## config.mk

```make
export PLATFORM = ihp-sg13g2
export DESIGN_NAME = uart_transceiver
export DESIGN_NICKNAME = d
export VERILOG_FILES = /design/src/rtl/uart_pkg.sv /design/src/rtl/uart_sync.sv /design/src/rtl/uart_transceiver.sv
export SDC_FILE = /design/constraint.sdc
export NUM_CORES = 1
export LEC_CHECK = 0
export BUFFER_PORTS_ARGS = -buffer_cell sg13g2_buf_2
export CAP_MARGIN = 10
export CORE_MARGIN = 25
export CORE_UTILIZATION = 45
export DETAILED_ROUTE_END_ITERATION = 7
export GPL_TIMING_DRIVEN = 0
export RECOVER_POWER = 100
export SLEW_MARGIN = 20
export SYNTH_ARGS = -nofsm -noshare
export SYNTH_HDL_FRONTEND = slang
export SYNTH_HIERARCHICAL = 1
export SYNTH_SLANG_ARGS = --single-unit
```

## constraint.sdc

```tcl
create_clock -name clk -period 1.3 [get_ports clk]
set_input_delay 0.065 -clock clk [delete_from_list [all_inputs] [get_ports clk]]
set_output_delay 0.065 -clock clk [all_outputs]
set_load 0.02 [all_outputs]
```

## src/rtl/uart_pkg.sv

```systemverilog
// Shared types and constants for the 8N1 UART transceiver.
package uart_pkg;

  localparam int DATA_BITS            = 8;
  localparam int DEFAULT_CLKS_PER_BIT = 217;

  // Transmit sequencer states.
  typedef enum logic [1:0] {
    TX_IDLE,
    TX_START,
    TX_DATA,
    TX_STOP
  } tx_state_t;

  // Receive sequencer states.
  typedef enum logic [1:0] {
    RX_IDLE,
    RX_START,
    RX_DATA,
    RX_STOP
  } rx_state_t;

endpackage

```

## src/rtl/uart_sync.sv

```systemverilog
// Two-flop synchronizer for an asynchronous serial line.
// Both stages reset to 1 so an idle (high) line never looks like a start bit.
module uart_sync (
  input  logic clk,
  input  logic rst,
  input  logic d,
  output logic q
);

  logic [1:0] sync_q;

  // Shift the raw input through two flops to resolve metastability.
  always_ff @(posedge clk or posedge rst) begin
    if (rst) begin
      sync_q <= 2'b11;
    end else begin
      sync_q <= {sync_q[0], d};
    end
  end

  assign q = sync_q[1];

endmodule

```

## src/rtl/uart_transceiver.sv

```systemverilog
// Full-duplex 8N1 UART: independent TX and RX sequencers sharing only clk/rst.
module uart_transceiver
  import uart_pkg::*;
#(
  parameter int CLKS_PER_BIT = DEFAULT_CLKS_PER_BIT
) (
  input  logic                 clk,
  input  logic                 rst,
  output logic                 txd,
  input  logic [DATA_BITS-1:0] tx_data,
  input  logic                 tx_data_valid,
  output logic                 tx_data_ack,
  input  logic                 rxd,
  output logic                 rx_data_fresh,
  output logic [DATA_BITS-1:0] rx_data
);

  localparam int CNT_W = (CLKS_PER_BIT > 1) ? $clog2(CLKS_PER_BIT) : 1;
  localparam int IDX_W = $clog2(DATA_BITS);

  // Terminal counts: a full bit period, and the start-bit mid-point.
  localparam logic [CNT_W-1:0] BIT_LAST  = CNT_W'(CLKS_PER_BIT - 1);
  localparam logic [CNT_W-1:0] HALF_LAST = CNT_W'(CLKS_PER_BIT / 2 - 1);
  localparam logic [IDX_W-1:0] IDX_LAST  = IDX_W'(DATA_BITS - 1);

  // ---------------------------------------------------------------------
  // Transmitter
  // ---------------------------------------------------------------------
  tx_state_t            tx_state_q;
  logic [CNT_W-1:0]     tx_cnt_q;
  logic [IDX_W-1:0]     tx_idx_q;
  logic [DATA_BITS-1:0] tx_shift_q;
  logic                 txd_q;
  logic                 tx_ack_q;

  // TX sequencer: accept a byte, then emit start, 8 data bits LSB first, stop.
  // A request pending at the end of the stop bit is taken straight into the
  // next start bit so held-valid streams run back-to-back with no idle gap.
  always_ff @(posedge clk or posedge rst) begin
    if (rst) begin
      tx_state_q <= TX_IDLE;
      tx_cnt_q   <= '0;
      tx_idx_q   <= '0;
      tx_shift_q <= '0;
      txd_q      <= 1'b1;
      tx_ack_q   <= 1'b0;
    end else begin
      tx_ack_q <= 1'b0;
      case (tx_state_q)
        TX_IDLE: begin
          txd_q    <= 1'b1;
          tx_cnt_q <= '0;
          if (tx_data_valid) begin
            tx_shift_q <= tx_data;
            tx_ack_q   <= 1'b1;
            txd_q      <= 1'b0;
            tx_state_q <= TX_START;
          end
        end
        TX_START: begin
          if (tx_cnt_q == BIT_LAST) begin
            tx_cnt_q   <= '0;
            tx_idx_q   <= '0;
            txd_q      <= tx_shift_q[0];
            tx_state_q <= TX_DATA;
          end else begin
            tx_cnt_q <= tx_cnt_q + CNT_W'(1);
          end
        end
        TX_DATA: begin
          if (tx_cnt_q == BIT_LAST) begin
            tx_cnt_q <= '0;
            if (tx_idx_q == IDX_LAST) begin
              txd_q      <= 1'b1;
              tx_state_q <= TX_STOP;
            end else begin
              tx_idx_q   <= tx_idx_q + IDX_W'(1);
              tx_shift_q <= tx_shift_q >> 1;
              txd_q      <= tx_shift_q[1];
            end
          end else begin
            tx_cnt_q <= tx_cnt_q + CNT_W'(1);
          end
        end
        TX_STOP: begin
          if (tx_cnt_q == BIT_LAST) begin
            tx_cnt_q <= '0;
            if (tx_data_valid) begin
              tx_shift_q <= tx_data;
              tx_ack_q   <= 1'b1;
              txd_q      <= 1'b0;
              tx_state_q <= TX_START;
            end else begin
              tx_state_q <= TX_IDLE;
            end
          end else begin
            tx_cnt_q <= tx_cnt_q + CNT_W'(1);
          end
        end
        default: begin
          tx_state_q <= TX_IDLE;
          txd_q      <= 1'b1;
        end
      endcase
    end
  end

  assign txd         = txd_q;
  assign tx_data_ack = tx_ack_q;

  // ---------------------------------------------------------------------
  // Receiver
  // ---------------------------------------------------------------------
  logic rxd_s;

  uart_sync u_rxd_sync (
    .clk (clk),
    .rst (rst),
    .d   (rxd),
    .q   (rxd_s)
  );

  rx_state_t            rx_state_q;
  logic [CNT_W-1:0]     rx_cnt_q;
  logic [IDX_W-1:0]     rx_idx_q;
  logic [DATA_BITS-1:0] rx_shift_q;
  logic [DATA_BITS-1:0] rx_data_q;
  logic                 rx_fresh_q;
  // Set after a framing error: the line was low at the stop-bit mid-point,
  // and we must see it high again before hunting for the next start bit.
  logic                 rx_brk_q;

  // RX sequencer: find the start edge, confirm it at mid-bit, then sample
  // each following bit one full period later (i.e. at its own mid-point).
  always_ff @(posedge clk or posedge rst) begin
    if (rst) begin
      rx_state_q <= RX_IDLE;
      rx_cnt_q   <= '0;
      rx_idx_q   <= '0;
      rx_shift_q <= '0;
      rx_data_q  <= '0;
      rx_fresh_q <= 1'b0;
      rx_brk_q   <= 1'b0;
    end else begin
      rx_fresh_q <= 1'b0;
      case (rx_state_q)
        RX_IDLE: begin
          rx_cnt_q <= '0;
          rx_brk_q <= 1'b0;
          if (!rxd_s) begin
            rx_state_q <= RX_START;
          end
        end
        RX_START: begin
          if (rx_cnt_q == HALF_LAST) begin
            rx_cnt_q <= '0;
            rx_idx_q <= '0;
            // A line already back high at mid-start was only a glitch.
            rx_state_q <= rxd_s ? RX_IDLE : RX_DATA;
          end else begin
            rx_cnt_q <= rx_cnt_q + CNT_W'(1);
          end
        end
        RX_DATA: begin
          if (rx_cnt_q == BIT_LAST) begin
            rx_cnt_q   <= '0;
            rx_shift_q <= {rxd_s, rx_shift_q[DATA_BITS-1:1]};
            if (rx_idx_q == IDX_LAST) begin
              rx_brk_q   <= 1'b0;
              rx_state_q <= RX_STOP;
            end else begin
              rx_idx_q <= rx_idx_q + IDX_W'(1);
            end
          end else begin
            rx_cnt_q <= rx_cnt_q + CNT_W'(1);
          end
        end
        RX_STOP: begin
          if (rx_brk_q) begin
            if (rxd_s) begin
              rx_brk_q   <= 1'b0;
              rx_state_q <= RX_IDLE;
            end
          end else if (rx_cnt_q == BIT_LAST) begin
            rx_cnt_q <= '0;
            if (rxd_s) begin
              // Leave at mid-stop so a following start bit is not missed.
              rx_data_q  <= rx_shift_q;
              rx_fresh_q <= 1'b1;
              rx_state_q <= RX_IDLE;
            end else begin
              rx_brk_q <= 1'b1;
            end
          end else begin
            rx_cnt_q <= rx_cnt_q + CNT_W'(1);
          end
        end
        default: begin
          rx_state_q <= RX_IDLE;
        end
      endcase
    end
  end

  assign rx_data       = rx_data_q;
  assign rx_data_fresh = rx_fresh_q;

endmodule

```

==> flow_summary_export.csv, run 1 <==
group,metric,value,unit
finish,drive_gt1_share,9.69,%
yosys,netlist_area,4990,um2
die,dieHeight,155,um
setup_path,ff2ff_setup_slack,100,ps
worst_hold_path,hold_end,"tx_data_ack",
drt,via_per_inst,6.15,
finish,final_cells,320,
yosys,seq_area_frac_synth,55.0,%
finish,layout.nets,334,
die,die_x,155,um
global_routing,overflow,0,
yosys,syn_inst,266,
timing,slew_viol_final,0,
setup_path,reg2reg_depth,7,
timing,worst_slew_pin_slew,329,ps
timing,hold_viol,0,
clock_tree,cts.root.buffer_cell,"buf_4",
setup_path,cp.arrival,1320,ps
global_routing,grt_use_total,4.49,%
drt,wl,7460,um
outcome,outcome,"finished clean",
timing,post-route-period-util,92.0,%
yosys,synth_warnings,4,
clock_tree,cts_tree,"done",
finish,syn_to_final_growth,9.64,%
power_and_ir_drop,p_leak,0.347,uW
global_routing,first_global_vias,2098,
timing,whs,37.5,ps
setup_path,required,1420,ps
clock_tree,cts_buffer_depth,2,
timing,rsz0062_at_grt,"no",
setup_path,path_max_fanout,8,
worst_hold_path,hp-start,"tx_data_valid",
drt,drt-initial-drc-count,139,
finish,final_core_util,51.2,%
timing,setup_viol,0,
worst_hold_path,hp-class,"in -> reg",
place,place_congestion,0.483,
yosys,ys_ff_latch,56,
drt,drc_errors,0,
timing,max_freq,836,MHz
power_and_ir_drop,power_density,707,nW/um2
setup_path,crit_type,"reg -> reg",
die,tapCellCount,0,
global_routing,grt_max_degree,9,
clock_tree,insertion_delay,240,ps
drt,drtAntennaViolNets,0,
power_and_ir_drop,vdd_drop_max,0.00774,V
timing,min_period,1200,ps
die,initial_core_util,46.7,%
place,place_hpwl,5450,um
timing,relSlewSlack,86.9,%
die,num_rows,27,
drt,vias,1969,
die,fp.dieArea,24100,um2
yosys,syn_area_per_cell,18.8,um2
timing,fin_skew,6.05,ps
setup_path,cp-end-kind,"flip-flop",
global_routing,grt_pass1_wl,12400,um
place,portBuffers,22,
clock_tree,htree_levels,3,
clock_tree,clk_pin_slew,50,ps
worst_hold_path,hold_path_depth,3,
die,core_area,10700,um2
timing,tns,0,ps
setup_path,critPathLaunchType,"flip-flop",
clock_tree,numClockSinks,56,
timing,drv_fanout,0,
yosys,postSynthNetCount,278,
yosys,ys_types,29,
setup_path,r2r_end,"tx_shift_q[3]",
job,cap_violations,0,
setup_path,rr_startpoint,"tx_state_q[0]",
clock_tree,numCtsBuffers,9,
power_and_ir_drop,p_total,3860,uW
die,ios,23,
finish,n_antenna_cell,0,
place,dp.cells,306,
drt,dr.pass1.iters,4,
drt,routedWlPerCell,23.3,um
global_routing,antenna_found_initial,0,
==> routing by layer <==
layer / wire, um / vias to the layer above / track usage (%)
Metal4: 50 / 0 / 0
Metal2: 4090 / 883 / 11.2
Metal3: 3320 / 13 / 7.19
Metal1: - / 1073 / -
Metal5: 0 / - / 0
==> cell families (layout without fill, tap and decap cells) <==
| kind of cell | after synthesis | in the layout | synth area share [%] |
|---|---|---|---|
| flops | 56 | 56 | 55.0 |
| simple gates | 102 | 102 | 18.0 |
| compound gates | 37 | 37 | 7.24 |
| buf+inv | 24 | 78 | 3.57 |
| xor+xnor | 12 | 12 | 3.49 |
| mux | 35 | 35 | 12.7 |
==> cell type report <==
class / count / area [um2]
buffer: 11 / 90.7
clock buffer: 9 / 131
fill: 623 / 5210
inverter: 13 / 74.4
multi-input combinational: 186 / 2070
sequential: 56 / 2740
timing repair buffer: 45 / 359
==> cells in the mapped netlist <==
library cell / number / area (um2)
inv_2: 3 / 21.8
and2_1: 7 / 63.5
buf_2: 3 / 27.2
buf_1: 7 / 50.8
a21oi_1: 15 / 136
buf_8: 1 / 23.6
nor2_1: 30 / 218
nor2b_2: 2 / 25.4
or2_1: 4 / 36.3
inv_1: 10 / 54.4
xor2_1: 7 / 102
nor2b_1: 2 / 18.1
nor4_1: 2 / 21.8
a221oi_1: 2 / 29.0
nand2_2: 1 / 10.9
nand2_1: 18 / 131
a21o_1: 2 / 25.4
xnor2_1: 5 / 72.6
dfrbpq_1: 56 / 2740
nand3_1: 10 / 90.7
and3_1: 4 / 50.8
nand2b_1: 4 / 36.3
nor3_1: 7 / 63.5
mux2_1: 35 / 635
and4_1: 3 / 43.5
a22oi_1: 4 / 43.4
o21ai_1: 14 / 127
nor2_2: 2 / 21.8
nand4_1: 6 / 65.3
==> stage by stage <==
stage                     area [um2]  worst slack, ps
after floorplan                 4990             81.4
after global placement          5190             -352
after detailed placement        5320             -133
after CTS                       5490             15.6
after global routing            5470             22.5
final                           5470              104
==> worst max path at each step <==
stage	startpoint	to	slack [ps]
2_1_floorplan	rst	rx_brk_q	80
3_3_place_gp	rst	tx_cnt_q[7]	-350
3_5_place_dp	rx_cnt_q[3]	rx_shift_q[3]	-130
4_1_cts	rx_state_q[1]	rx_shift_q[4]	20
5_1_grt	tx_state_q[0]	tx_shift_q[3]	20
6_report	tx_state_q[0]	tx_shift_q[3]	100
==> worst max-delay path, stage by stage (launching register included) <==
cell      delay [ps]
dfrbpq_1         200
buf_1            100
buf_2            120
nand2b_1          80
buf_1            110
buf_2            160
mux2_1           180
mux2_1           120
==> sequential cells by signal, indices dropped and copies added (netlist names) <==
name and cells:
tx_cnt_q 8, rx_idx_q 3, rx_data 8, rx_cnt_q 8
txd 1, u_rxd_sync/sync_q 2, tx_data_ack 1, tx_shift_q 8
rx_data_fresh 1, rx_brk_q 1, tx_state_q 2, tx_idx_q 3
rx_shift_q 8, rx_state_q 2
==> where the power goes <==
| group | switching, uW | total, uW | internal [uW] |
|---|---|---|---|
| registers | 151 | 2810 | 2660 |
| clock network | 350 | 605 | 255 |
| logic | 214 | 449 | 236 |
| total | 714 | 3860 | 3150 |
==> cell usage in the layout, fill, tap and decap left out, drive strengths merged, types with 5 or more instances in the layout <==
cell type	n
buf	64
dfrbpq	56
mux2	35
nor2	32
nand2	19
a21oi	15
o21ai	14
inv	13
nand3	10
and2	7
xor2	7
nor3	7
nand4	6
xnor2	5
==> repair_timing <==
action,in CTS,in global routing
setup buffers,2,2
endpoints found under the hold margin,1,0
cloned,0,0
setup endpoints to repair,19,14
hold buffers,1,0
gates resized for setup,2,4
pin swaps,1,1
Power figures use the tool's default switching activity.
==> run 2, diff against run 1 <==
- SLEW_MARGIN: 20 -> 10
- SYNTH_HIERARCHICAL: 1 -> not set
==> run 2 against run 1 <==
Effect of this change:
- global-route usage barely moved
- largest cell class unchanged
- worst hold slack got worse by 23 ps
- critical endpoint is now rx_data[5]
- critical path depth did not move
- critical path type unchanged
==> flow_summary_export.csv, run 2 <==
group,metric,value,unit
die,die_x,154,um
yosys,ys_ff_latch,56,
place,place_area,5180,um2
timing,max_freq,812,MHz
timing,fin_skew,4.70,ps
place,place_hpwl,5510,um
setup_path,cp-end-kind,"flip-flop",
finish,syn_to_final_growth,10.4,%
die,ios,23,
setup_path,crit_type,"reg -> reg",
clock_tree,htree_levels,3,
clock_tree,numCtsBuffers,9,
timing,drv_fanout,0,
setup_path,required,1410,ps
yosys,synth_most_common_cell,"dfrbpq_1",
global_routing,first_global_vias,2086,
die,core_area,10500,um2
yosys,netlist_area,4870,um2
clock_tree,clk_pin_slew,50,ps
clock_tree,cts_buffer_depth,2,
clock_tree,cts_tree,"done",
finish,final_common_cell,"dfrbpq_1",
timing,worst_slew_pin_slew,246,ps
finish,drive_gt1_share,11.0,%
timing,post-route-period-util,94.7,%
setup_path,path_max_fanout,8,
setup_path,ff2ff_setup_slack,70,ps
worst_hold_path,hold_end,"tx_shift_q[7]",
drt,routedWlPerCell,23.9,um
die,tapCellCount,0,
global_routing,grt_use_total,4.44,%
yosys,synth_ff_type,"dfrbpq_1",
setup_path,reg2reg_depth,7,
drt,via_per_inst,6.34,
drt,wl_metal2,4130,um
die,fp.dieArea,23700,um2
global_routing,grt_max_degree,9,
place,place_congestion,0.485,
yosys,yosys.area.top_type,"dfrbpq_1",
finish,mostFrequentLayoutCells,"55 x dfrbpq_1, 34 x buf_1, 29 x mux2_1",
worst_hold_path,hp-class,"in -> reg",
place,portBuffers,22,
drt,drt-initial-drc-count,93,
drt,drtAntennaViolNets,0,
timing,whs,14.7,ps
clock_tree,insertion_delay,230,ps
timing,setup_viol,0,
setup_path,cp.arrival,1340,ps
drt,wl_metal3,3180,um
yosys,ys_types,30,
drt,wl,7410,um
drt,dr.pass1.iters,4,
timing,min_period,1230,ps
finish,layout.nets,324,
timing,hold_viol,0,
yosys,synth_common_cells,"56 x dfrbpq_1, 29 x mux2_1, 25 x nor2_1, 20 x nand2_1, 18 x a21oi_1",
drt,vias,1965,
yosys,yosys.area.top_type_share,56.4,%
drt,drc_errors,0,
finish,fillCellCount,605,
power_and_ir_drop,vdd_drop_max,0.00449,V
setup_path,critPathLaunchType,"flip-flop",
timing,relSlewSlack,90.2,%
worst_hold_path,hold_path_depth,3,
yosys,synthTopCellsByArea,"dfrbpq_1 56%, mux2_1 11%, nor2_1 3.7%",
global_routing,antenna_found_initial,0,
die,initial_core_util,46.2,%
drt,metal4_length,104,um
yosys,syn_inst,257,
power_and_ir_drop,p_leak,0.346,uW
die,num_rows,27,
setup_path,r2r_end,"rx_data[5]",
timing,rsz0062_at_grt,"no",
power_and_ir_drop,power_density,728,nW/um2
yosys,postSynthNetCount,269,
yosys,seq_area_frac_synth,56.4,%
die,dieHeight,154,um
timing,slew_viol_final,0,
clock_tree,numClockSinks,56,
global_routing,grt_pass1_wl,12400,um
yosys,syn_area_per_cell,18.9,um2
finish,n_antenna_cell,0,
job,cap_violations,0,
global_routing,overflow,0,
clock_tree,cts.root.buffer_cell,"buf_4",
finish,final_area,5370,um2
setup_path,rr_startpoint,"rx_cnt_q[0]",
finish,final_core_util,51.0,%
timing,tns,0,ps
worst_hold_path,hp-start,"tx_data[7]",
outcome,outcome,"finished clean",
yosys,synth_warnings,1,
## run 2: metrics by stage
| stage | setup WS, ps | instances | power (uW) |
|---|---|---|---|
| after global placement | -386 | 279 | 3310 |
| after floorplan | 45.7 | 257 | 3200 |
| after global routing | 6.59 | 310 | 4090 |
| after detailed placement | -92.9 | 295 | 3330 |
| after CTS | 13.1 | 307 | 3920 |
| final | 68.6 | 310 | 3910 |
## run 2: worst max-delay path: stages (launching register included)
cell	delay (ps)
dfrbpq_1	230
nand2b_1	150
nor3_2	110
nand2_1	90
or3_1	160
buf_2	90
buf_2	130
mux2_1	150
## run 2: layer usage
| metal | GRT usage (%) | part of all wire (%) | vias up |
|---|---|---|---|
| Metal1 | - | - | 1043 |
| Metal2 | 11.3 | 56 | 903 |
| Metal3 | 6.96 | 43 | 19 |
| Metal4 | 0.0192 | 1.4 | 0 |
| Metal5 | 0 | 0 | - |
## run 2: worst max path at each step
stage | end | startpoint | slack (ps)
CTS | rx_shift_q[2] | rx_cnt_q[2] | 10
detailed placement | rx_shift_q[2] | rx_cnt_q[2] | -90
floorplan | rx_brk_q | rst | 50
global route | rx_data[5] | rx_cnt_q[0] | 7
global placement | rx_idx_q[0] | rst | -390
finish | rx_data[5] | rx_cnt_q[0] | 70
## run 2: what timing repair did
item / 4_1_cts / 5_1_grt
gates cloned: 0 / 0
hold buffers: 1 / 0
gates resized for setup: 3 / 7
pin swaps: 2 / 1
endpoints found under the hold margin: 1 / 0
endpoints found under the setup margin: 22 / 36
setup buffers: 2 / 3
## run 2: cell type report
class                      count  area (um2)  share of cell area (%)
inverter                      14        76.2                    1.42
buffer                         7        54.4                    1.01
clock buffer                   9         131                    2.43
multi-input combinational    180        2010                    37.5
sequential                    56        2750                    51.1
timing repair buffer          44         354                    6.59
## run 2: power by group
part,switching [uW],total [uW],internal [uW]
Clock,341,597,255
Sequential,169,2850,2680
Combinational,235,468,233
Total,745,3910,3170
## run 2: cells by family (layout without fill, tap and decap cells)
family                 count (synthesis)  after routing  share of synthesized area, %
AO/OA/AOI/OAI                         40             40                          7.97
XOR/XNOR                              14             14                          4.17
buffers and inverters                 21             74                          2.65
flip-flops                            56             56                          56.4
multiplexers                          29             29                          10.8
AND/OR/NAND/NOR                       97             97                          18.0
